## src/rtl/booth_radix4_multiplier.sv

```systemverilog
// Sequential radix-4 Booth multiplier with a start/busy/done handshake.
// Retires two multiplier bits per clock; handles signed and unsigned operands.
module booth_radix4_multiplier #(
    parameter int unsigned WIDTH = 8
) (
    input  logic                 clk,
    input  logic                 reset_n,
    input  logic                 start,
    input  logic                 signed_mode,
    input  logic [WIDTH-1:0]     M,
    input  logic [WIDTH-1:0]     Q,
    output logic [2*WIDTH-1:0]   P,
    output logic                 busy,
    output logic                 done
);

    localparam int unsigned EXT  = WIDTH + 2;
    localparam int unsigned AW   = EXT + 2;
    localparam int unsigned ITER = EXT / 2;
    localparam int unsigned CW   = $clog2(ITER + 1);

    // Reject widths that cannot be recoded in whole radix-4 digits
    generate
        if ((WIDTH < 4) || ((WIDTH % 2) != 0)) begin : g_bad_width
            $error("booth_radix4_multiplier: WIDTH must be even and >= 4");
        end
    endgenerate

    typedef enum logic [1:0] {
        S_IDLE = 2'd0,
        S_CALC = 2'd1,
        S_DONE = 2'd2
    } state_t;

    state_t          state;
    logic [AW-1:0]   a;
    logic [EXT-1:0]  qr;
    logic            q_m1;
    logic [EXT-1:0]  mx;
    logic [CW-1:0]   cnt;

    logic [AW-1:0]   mx_w;
    logic [AW-1:0]   mx2_w;
    logic [AW-1:0]   addend;
    logic [AW-1:0]   a_sum;
    logic [AW-1:0]   a_next;
    logic [EXT-1:0]  qr_next;
    logic [2:0]      digit;
    logic            m_sx;
    logic            q_sx;

    // Booth digit selection, partial-product add and the 2-bit arithmetic shift
    always_comb begin
        mx_w    = {{2{mx[EXT-1]}}, mx};
        mx2_w   = {mx_w[AW-2:0], 1'b0};
        digit   = {qr[1:0], q_m1};
        addend  = '0;
        case (digit)
            3'b001, 3'b010: addend = mx_w;
            3'b011:         addend = mx2_w;
            3'b100:         addend = -mx2_w;
            3'b101, 3'b110: addend = -mx_w;
            default:        addend = '0;
        endcase
        a_sum   = a + addend;
        a_next  = {{2{a_sum[AW-1]}}, a_sum[AW-1:2]};
        qr_next = {a_sum[1:0], qr[EXT-1:2]};
        m_sx    = signed_mode & M[WIDTH-1];
        q_sx    = signed_mode & Q[WIDTH-1];
    end

    // Control FSM and datapath registers
    always_ff @(posedge clk) begin
        if (!reset_n) begin
            state <= S_IDLE;
            a     <= '0;
            qr    <= '0;
            q_m1  <= 1'b0;
            mx    <= '0;
            cnt   <= '0;
            P     <= '0;
            busy  <= 1'b0;
            done  <= 1'b0;
        end else begin
            done <= 1'b0;
            case (state)
                S_IDLE: begin
                    if (start) begin
                        mx    <= {{2{m_sx}}, M};
                        qr    <= {{2{q_sx}}, Q};
                        a     <= '0;
                        q_m1  <= 1'b0;
                        cnt   <= '0;
                        busy  <= 1'b1;
                        state <= S_CALC;
                    end
                end
                S_CALC: begin
                    a    <= a_next;
                    qr   <= qr_next;
                    q_m1 <= qr[1];
                    cnt  <= cnt + CW'(1);
                    if (cnt == CW'(ITER - 1)) begin
                        P     <= {a_next[WIDTH-3:0], qr_next};
                        done  <= 1'b1;
                        state <= S_DONE;
                    end
                end
                S_DONE: begin
                    busy  <= 1'b0;
                    state <= S_IDLE;
                end
                default: begin
                    busy  <= 1'b0;
                    state <= S_IDLE;
                end
            endcase
        end
    end

endmodule

```

## config.mk

```make
export PLATFORM = ihp-sg13g2
export DESIGN_NAME = booth_radix4_multiplier
export DESIGN_NICKNAME = d
export VERILOG_FILES = /design/src/rtl/booth_radix4_multiplier.sv
export SDC_FILE = /design/constraint.sdc
export NUM_CORES = 1
export LEC_CHECK = 0
export BUFFER_PORTS_ARGS = -buffer_cell sg13g2_buf_2
export CORE_MARGIN = 22
export CORE_UTILIZATION = 41
export DETAILED_ROUTE_END_ITERATION = 12
export GPL_TIMING_DRIVEN = 0
export PLACE_DENSITY = 0.55
export SYNTH_ARGS = -nofsm -noshare
export SYNTH_HDL_FRONTEND = slang
export SYNTH_SLANG_ARGS = --single-unit
```

## constraint.sdc

```tcl
create_clock -name clk -period 2.33 [get_ports clk]
set_input_delay 0.3495 -clock clk [delete_from_list [all_inputs] [get_ports clk]]
set_output_delay 0.3495 -clock clk [all_outputs]
set_load 0.03 [all_outputs]
```

==> qor.yml, run 1 <==
cts_num_sinks: 52
relSlewSlack_pct: 83.8
clockPowerShare_pct: 19.0
netSwitchingFraction_pct: 20.3
worstSetupPathType: "register to register"
dr.pass1.iters: 4
io_buffers: 37
vdd_drop_max_uv: 5870
cts_tree: "built"
comb_power_share_pct: 14.6
yosys.area_share.simple_pct: 27.2
power.leakage_nw: 483
synth_area_leaders: "dfrbpq_1 (40%), a21oi_1 (6.6%), nor2_1 (6.5%)"
total_power_mw: 1.88
critPathArrivalTime_ps: 2450
yosysSeqAreaShare_pct: 40.0
coreArea_mm2: 0.0150
status: "finished, violations left"
cpPeakStageDelay_ps: 220
grt_start_max_net_pins: 9
synth_cell_types: 34
maxClockFrequency_mhz: 428
seq_power_share_pct: 66.4
cp.required_ps: 2450
dpl.hpwl_um: 11200
rsz0062_at_grt: "true"
fin_area_mm2: 0.00775
cts_buffers: 9
holdWs_ps: 279
fp.dieW_um: 169
gp_congestion: 0.482
antenna_cells: 0
setup_ws_ps: -4.74
taps: 0
grt_pass1_wl_um: 22500
cts_buffer_depth: 2
synth_top_area_share_pct: 40.0
tightest_slew_ps: 407
final-setup-viol-count: 1
row_count: 32
clk_pin_slew_worst_paths_ps: 50
clockRootBuffer: "buf_4"
worst_path_most_repeated_cell: "a221oi_1"
dieArea_mm2: 0.0284
syn-instance-count: 455
drt-initial-drc-count: 158
synth_top_area_cell: "dfrbpq_1"
via_count: 3461
hold_viol_final: 0
overflow: 0
mostFrequentLayoutCell: "buf_1"
drv_fanout: 0
critPathBufInv: 6
wl_per_cell_um: 23.8
synth_mux_area_share_pct: 2.00
cap_violations: 0
net-switching-power_mw: 0.381
antenna_found_initial: 0
finalCritPeriodShare_pct: 100
grt.total_usage_pct: 6.95
worstPathCellList: "buf_16 -> buf_8 -> and2_1 -> buf_8 -> a221oi_1 -> nand3_1 -> a221oi_1 -> buf_1 -> nor3_2 -> o21ai_1 -> nand4_1 -> buf_2 -> a21o_1 -> a221oi_1 -> buf_2 -> mux2_1 -> nand4_1"
layout-drive-gt1-share_pct: 12.7
placed_cell_area_mm2: 0.00726
register_area_mm2: 0.00255
fin_cells: 608
wirelength_um: 14500
fin_skew_ps: 5.94
grt_pass1_vias: 3444
area_growth_pct: 21.8
remaining_drc_errors: 0
cp_max_fo: 8
crit_slowest_cell: "dfrbpq_2"
avgSynthCellArea_um2: 14.0
synth-xor-area-share_pct: 3.42
die_h_um: 169
critPathLaunchType: "register"
layout.nets: 626
htreeDepth: 3
syn-cell-area_mm2: 0.00636
fillerInstances: 941
synth_compound_area_share_pct: 17.9
setup_tns_ps: -4.74
fin_crit_ps: 2330
violations: "negative setup slack"
multi_input_area_mm2: 0.00323
ant_nets: 0
wl_metal2_um: 7990
min_path_type: "input pin to register"
yosysWarnings: 1
cpLargestDelayFamily: "compound AO/OA/AOI/OAI gates"
synth_comb_area_leader: "simple AND/OR/NAND/NOR gates"
cp-end-kind: "register"
synth-seq-cells: 52
place_inst: 570
dr_wl_metal3_um: 6150
slew_viol_final: 0
vias_per_cell: 5.69
wl_metal4_um: 315
internal_power_mw: 1.50
clk_latency_ps: 230
layout_common_cells: "buf_1 (70), nor2_1 (57), tiehi (52)"
io_pins: 38
holdBufCountCts: 0
p_per_area_mw_per_mm2: 243
start_util_pct: 42.3
## layer usage
metal	part of all wire [%]	GRT usage, %	up-vias
Metal1	-	-	1844
Metal2	55	18.2	1555
Metal3	43	10.5	62
Metal4	2.2	0	0
Metal5	0	0	-
## registers in the layout, summed over array words and instances (netlist names)
| signal | count |
|---|---|
| cnt | 3 |
| a | 9 |
| state | 2 |
| mx | 9 |
| done | 1 |
| q_m1 | 1 |
| busy | 1 |
| qr | 10 |
| P | 16 |
## final cells by class
| cell class | count | area share, % |
|---|---|---|
| Tie cell | 52 | 4.87 |
| Clock inverter | 4 | 0.281 |
| Buffer | 40 | 6.07 |
| Multi-Input combinational cell | 335 | 41.7 |
| Timing Repair Buffer | 89 | 10.6 |
| Inverter | 27 | 1.90 |
| Clock buffer | 9 | 1.69 |
| Sequential cell | 52 | 32.9 |
## path summary, 6_finish.rpt
path                            start     to  slack [ps]  cells past startpoint
worst max-delay path             q_m1   a[7]          -5                     17
worst min-delay path             M[6]  mx[6]         280                      3
worst max register to register   q_m1   a[7]          -5                     17
worst min register to register  P[15]  P[15]         300                      2
## through the flow
stage | util (%) | worst slack, ps
6_report | 51.5 | -4.74
5_1_grt | 51.5 | -126
4_1_cts | 50.0 | 18.4
3_5_place_dp | 48.3 | -111
3_3_place_gp | 47.0 | 156
2_1_floorplan | - | 327
## Yosys cell counts, drive strengths merged
cell / count
mux2: 7
nand3: 13
nand3b: 1
a21o: 11
nor4: 3
a22oi: 11
a221oi: 12
nand2b: 18
nand2: 40
or2: 6
dfrbpq: 52
and2: 14
tiehi: 1
and4: 1
nand4: 4
nor2: 59
and3: 5
o21ai: 32
nor2b: 4
buf: 40
xnor2: 11
or4: 4
or3: 3
a21oi: 46
nor3: 26
inv: 27
xor2: 4
## power by group through the flow
stage / combinational, mW / sequential, mW / clock [mW]
after global placement: 0.237 / 1.27 / 0
after floorplan: 0.177 / 1.27 / 0
after CTS: 0.255 / 1.25 / 0.371
final: 0.274 / 1.25 / 0.357
after detailed placement: 0.253 / 1.27 / 0
after global routing: 0.305 / 1.25 / 0.402
## worst min-delay path, delay by kind of cell
family	cells	cell delay (ps)
compound gates	1	40
buf+inv	1	60
simple gates	1	30
## logic make-up after synthesis
| group | after synthesis |
|---|---|
| other | 1 |
| and+or+nand+nor | 201 |
| buffers and inverters | 67 |
| xor gates and xnor gates | 15 |
| muxes | 7 |
| DFF | 52 |
| AOI/OAI and AO/OA | 112 |
## repair_timing
action | in CTS | in global routing
setup buffers | 12 | 16
endpoints found under the setup margin | 3 | 7
pin swaps | 2 | 14
resized for setup | 7 | 19
Note: power is estimated with default switching activity, not from simulation.
==> run 2, diff against run 1 <==
--- a/config.mk
+++ b/config.mk
@@ -8,9 +8,11 @@
 export BUFFER_PORTS_ARGS = -buffer_cell sg13g2_buf_2
 export CORE_MARGIN = 22
 export CORE_UTILIZATION = 41
+export CTS_CLUSTER_SIZE = 7
 export DETAILED_ROUTE_END_ITERATION = 12
 export GPL_TIMING_DRIVEN = 0
 export PLACE_DENSITY = 0.55
+export SKIP_CTS_REPAIR_TIMING = 1
 export SYNTH_ARGS = -nofsm -noshare
 export SYNTH_HDL_FRONTEND = slang
 export SYNTH_SLANG_ARGS = --single-unit
==> qor.yml, run 2 (synthesized netlist as in run 1, its figures left out) <==
status: "completed"
fin_crit_ps: 2300
row_count: 32
vdd_drop_max_uv: 5870
tightest_slew_ps: 404
power.leakage_nw: 490
clk_pin_slew_worst_paths_ps: 50
cts_tree: "built"
worstSetupPathType: "register to register"
cpPeakStageDelay_ps: 220
clockRootBuffer: "buf_4"
fp.dieW_um: 169
antenna_found_initial: 0
die_h_um: 169
r2r-end: "a[7]"
taps: 0
gp_congestion: 0.482
remaining_drc_errors: 0
io_pins: 38
relSlewSlack_pct: 83.9
cp-end-kind: "register"
antenna_cells: 0
globalRoutemetal4Util_pct: 0
grt_util_metal3_pct: 10.5
cts_buffer_depth: 2
critPathBufInv: 5
setup_tns_ps: 0
htreeDepth: 3
finalCritPeriodShare_pct: 98.6
cap_violations: 0
io_buffers: 37
largest_reg_flops: 16
start_util_pct: 42.3
dr.pass1.iters: 4
coreArea_mm2: 0.0150
r2r-start: "qr[0]"
layout.nets: 612
fillerInstances: 951
slew_viol_final: 0
crit_end: "a[7]"
wl_per_cell_um: 23.9
min_path_type: "input pin to register"
fin_skew_ps: 4.36
fin_util_pct: 50.5
maxClockFrequency_mhz: 435
grt.total_usage_pct: 6.83
worstPathCellList: "buf_16 -> buf_16 -> and2_1 -> buf_8 -> a221oi_1 -> nand3_1 -> a221oi_1 -> or2_1 -> a21o_1 -> nand4_1 -> buf_2 -> a21o_1 -> a221oi_1 -> buf_2 -> mux2_1 -> nand4_1"
grt_start_max_net_pins: 9
register_area_mm2: 0.00255
busiest_layer: "Metal2"
wirelength_um: 14200
dr_wl_metal3_um: 6050
ant_nets: 0
regMostFlops: "P"
worst_path_most_repeated_cell: "a221oi_1"
cp.required_ps: 2450
wl_metal4_um: 205
clk_latency_ps: 230
area_growth_pct: 19.4
regToRegSetupSlack_ps: 30
crit_cells: 16
cts_buffers: 9
grt_pass1_wl_um: 22100
dpl.hpwl_um: 11200
critPathArrivalTime_ps: 2410
multi_input_area_mm2: 0.00322
holdWs_ps: 279
layout-drive-gt1-share_pct: 12.3
grt_pass1_vias: 3410
p_per_area_mw_per_mm2: 247
wl_metal2_um: 7930
via_count: 3391
top_regs: "P (16), qr (10)"
cp_max_fo: 8
crit_start: "qr[0]"
critPathLaunchType: "register"
grt_use_metal2_pct: 17.7
vias_per_cell: 5.71
rsz0062_at_grt: "true"
layout_common_cells: "buf_1 (59), nor2_1 (57), tiehi (52)"
r2r_cells: 16
drt-initial-drc-count: 137
mostFrequentLayoutCell: "buf_1"
overflow: 0
cts_num_sinks: 52
crit_slowest_cell: "dfrbpq_2"
hold_viol_final: 0
dieArea_mm2: 0.0284
cpLargestDelayFamily: "compound AO/OA/AOI/OAI gates"
final-setup-viol-count: 0
drv_fanout: 0
[run 2: cell count changes in the layout (fill, tap and decap cells not counted)]
cell    delta
nor3_2     -1
buf_1     -11
buf_16     -1
buf_2      -2
nor3_1     +1
[run 2: layout make-up]
class / count / area share (%)
tie cells: 52 / 4.97
inverters: 27 / 1.93
repair buffers: 76 / 9.48
clock inverters: 4 / 0.287
flip-flops and latches: 52 / 33.6
multi-input cells: 335 / 42.4
clock buffers: 9 / 1.72
plain buffers: 39 / 5.59
[run 2: worst min-delay path, stage by stage]
cell	delay (ps)
buf_2	60
nand2_1	30
a21oi_1	40
[run 2: worst min path at each step]
stage | cells past startpoint | to | slack (ps) | start
2_1_floorplan | 2 | a[5] | 280 | a[5]
3_3_place_gp | 2 | P[14] | 280 | P[14]
3_5_place_dp | 2 | P[14] | 290 | P[14]
4_1_cts | 3 | mx[6] | 260 | M[6]
5_1_grt | 3 | mx[6] | 250 | M[6]
6_report | 3 | mx[6] | 280 | M[6]
[run 2: per-layer routing]
layer / up-vias / part of all wire, %
Metal4: 0 / 1.4
Metal1: 1813 / -
Metal2: 1520 / 56
Metal3: 58 / 43
Metal5: - / 0
[run 2: where the power goes]
| part | internal (mW) | switching, mW | total (mW) |
|---|---|---|---|
| Combinational | 0.113 | 0.159 | 0.272 |
| Clock | 0.148 | 0.208 | 0.356 |
| Sequential | 1.24 | 0.0134 | 1.25 |
[run 2: through the flow]
step	worst slack, ps	cells	instance area (um2)	total power [mW]
floorplan	327	506	6730	1.44
global placement	156	543	7070	1.50
detailed placement	-111	570	7260	1.52
CTS	-145	583	7420	1.87
global route	-60.9	594	7600	1.95
finish	32.4	594	7600	1.88
==> run 3, diff against run 2 <==
--- a/config.mk
+++ b/config.mk
@@ -6,11 +6,10 @@
 export NUM_CORES = 1
 export LEC_CHECK = 0
 export BUFFER_PORTS_ARGS = -buffer_cell sg13g2_buf_2
-export CORE_MARGIN = 22
+export CORE_MARGIN = 20
 export CORE_UTILIZATION = 41
 export CTS_CLUSTER_SIZE = 7
 export DETAILED_ROUTE_END_ITERATION = 12
-export GPL_TIMING_DRIVEN = 0
 export PLACE_DENSITY = 0.55
 export SKIP_CTS_REPAIR_TIMING = 1
 export SYNTH_ARGS = -nofsm -noshare
==> qor.yml, run 3 (synthesized netlist as in run 1, its figures left out) <==
status: "completed"
fp.dieW_um: 165
r2r-end: "a[7]"
finalCritPeriodShare_pct: 92.8
fin_cells: 560
overflow: 0
vias_per_cell: 5.69
cts_buffers: 9
holdWs_ps: 285
top_regs: "P (16), qr (10)"
fillerInstances: 981
cp_max_fo: 8
dpl.hpwl_um: 9980
crit_slowest_cell: "a221oi_1"
slew_viol_final: 0
vdd_drop_max_uv: 3560
grt.total_usage_pct: 6.43
cpPeakStageDelay_ps: 250
layout_common_cells: "nor2_1 (57), tiehi (52), dfrbpq_1 (49)"
largest_reg_flops: 16
critPathLaunchType: "register"
maxClockFrequency_mhz: 462
relSlewSlack_pct: 80.7
holdCritStartpoint: "M[3]"
die_h_um: 165
power.leakage_nw: 507
regToRegSetupSlack_ps: 170
wirelength_um: 12300
io_pins: 38
grt_pass1_vias: 3262
tightest_slew_ps: 484
area_growth_pct: 11.9
grt_start_max_net_pins: 9
worstSetupPathType: "register to register"
regMostFlops: "P"
wl_per_cell_um: 21.9
comb_power_share_pct: 11.8
rsz0062_at_grt: "false"
dieArea_mm2: 0.0271
dr.pass1.iters: 4
layout.nets: 578
cts_buffer_depth: 2
p_per_area_mw_per_mm2: 256
holdPathStages: 3
row_count: 32
clockRootBuffer: "buf_4"
start_util_pct: 42.3
fin_skew_ps: 6.15
cts_tree: "built"
critPathArrivalTime_ps: 2270
total_power_mw: 1.82
layout-drive-gt1-share_pct: 10.7
drv_fanout: 0
clockPowerShare_pct: 19.1
cp-end-kind: "register"
r2r-start: "q_m1"
clk_pin_slew_worst_paths_ps: 50
clk_latency_ps: 230
final-setup-viol-count: 0
cp.required_ps: 2430
net-switching-power_mw: 0.355
fin_crit_ps: 2160
dp_slack_ps: 7.87
min_path_type: "input pin to register"
seq_power_share_pct: 69.1
hold_viol_final: 0
io_buffers: 37
placed_cell_area_mm2: 0.00693
gp_congestion: 0.482
remaining_drc_errors: 0
place_inst: 544
fin_area_mm2: 0.00712
setup_ws_ps: 168
r2r_cells: 13
internal_power_mw: 1.47
ant_nets: 0
taps: 0
cap_violations: 0
mostFrequentLayoutCell: "nor2_1"
worstPathCellList: "buf_2 -> nand2_2 -> nor2_2 -> o21ai_1 -> a221oi_1 -> or2_1 -> a21o_1 -> nand4_1 -> a21o_1 -> a221oi_1 -> buf_2 -> mux2_1 -> nand4_1"
coreArea_mm2: 0.0150
netSwitchingFraction_pct: 19.5
drt-initial-drc-count: 112
antenna_cells: 0
min_to: "mx[3]"
grt_pass1_wl_um: 20100
htreeDepth: 3
antenna_found_initial: 0
via_count: 3186
cts_num_sinks: 52
run 3: cell count changes in the layout (fill, tap and decap cells not counted):
cell / delta
nand2_2: -1
dfrbpq_1: -1
dfrbpq_2: +1
buf_16: -2
buf_1: -22
nor3_1: +1
nor3_2: -1
nand2_1: +1
buf_8: -9
buf_2: -1
run 3: worst max-delay path by stage:
stage,start,end,slack [ps]
2_1_floorplan,qr[0],a[7],330
3_3_place_gp,qr[0],a[7],130
3_5_place_dp,qr[0],a[7],8
4_1_cts,qr[0],a[7],-10
5_1_grt,q_m1,a[7],30
6_report,q_m1,a[7],170
run 3: critical path, delay by kind of cell, from the launching register on:
kind,cells,cell delay [ps]
flip-flops,1,240
buffers and inverters,2,260
AO/OA/AOI/OAI,5,820
AND/OR/NAND/NOR,5,590
multiplexers,1,110
run 3: routing by layer:
| layer | track usage, % | vias up | wire, um |
|---|---|---|---|
| Metal5 | 0 | - | 0 |
| Metal1 | - | 1742 | - |
| Metal4 | 0 | 0 | 218 |
| Metal2 | 16.9 | 1407 | 7020 |
| Metal3 | 9.67 | 37 | 5050 |
run 3: metrics by stage:
stage               utilization, %  setup TNS (ps)
floorplan                        -               0
global placement              46.1               0
detailed placement            46.1               0
CTS                           47.1           -12.2
global route                  47.3               0
finish                        47.3               0
run 3: power by group through the flow:
stage               sequential (mW)  combinational [mW]  clock (mW)
finish                         1.26               0.216       0.348
global route                   1.26               0.243       0.404
CTS                            1.26               0.214       0.368
detailed placement             1.28               0.213           0
global placement               1.28               0.213           0
floorplan                      1.27               0.177           0
run 3: area by class of cell:
cell class / instances / area, um2 / share of cell area (%)
Clock buffer: 9 / 131 / 1.84
Clock inverter: 4 / 21.8 / 0.306
Inverter: 27 / 147 / 2.07
Multi-Input combinational cell: 335 / 3210 / 45.2
Sequential cell: 52 / 2550 / 35.9
Tie cell: 52 / 377 / 5.30
Timing Repair Buffer: 81 / 673 / 9.46
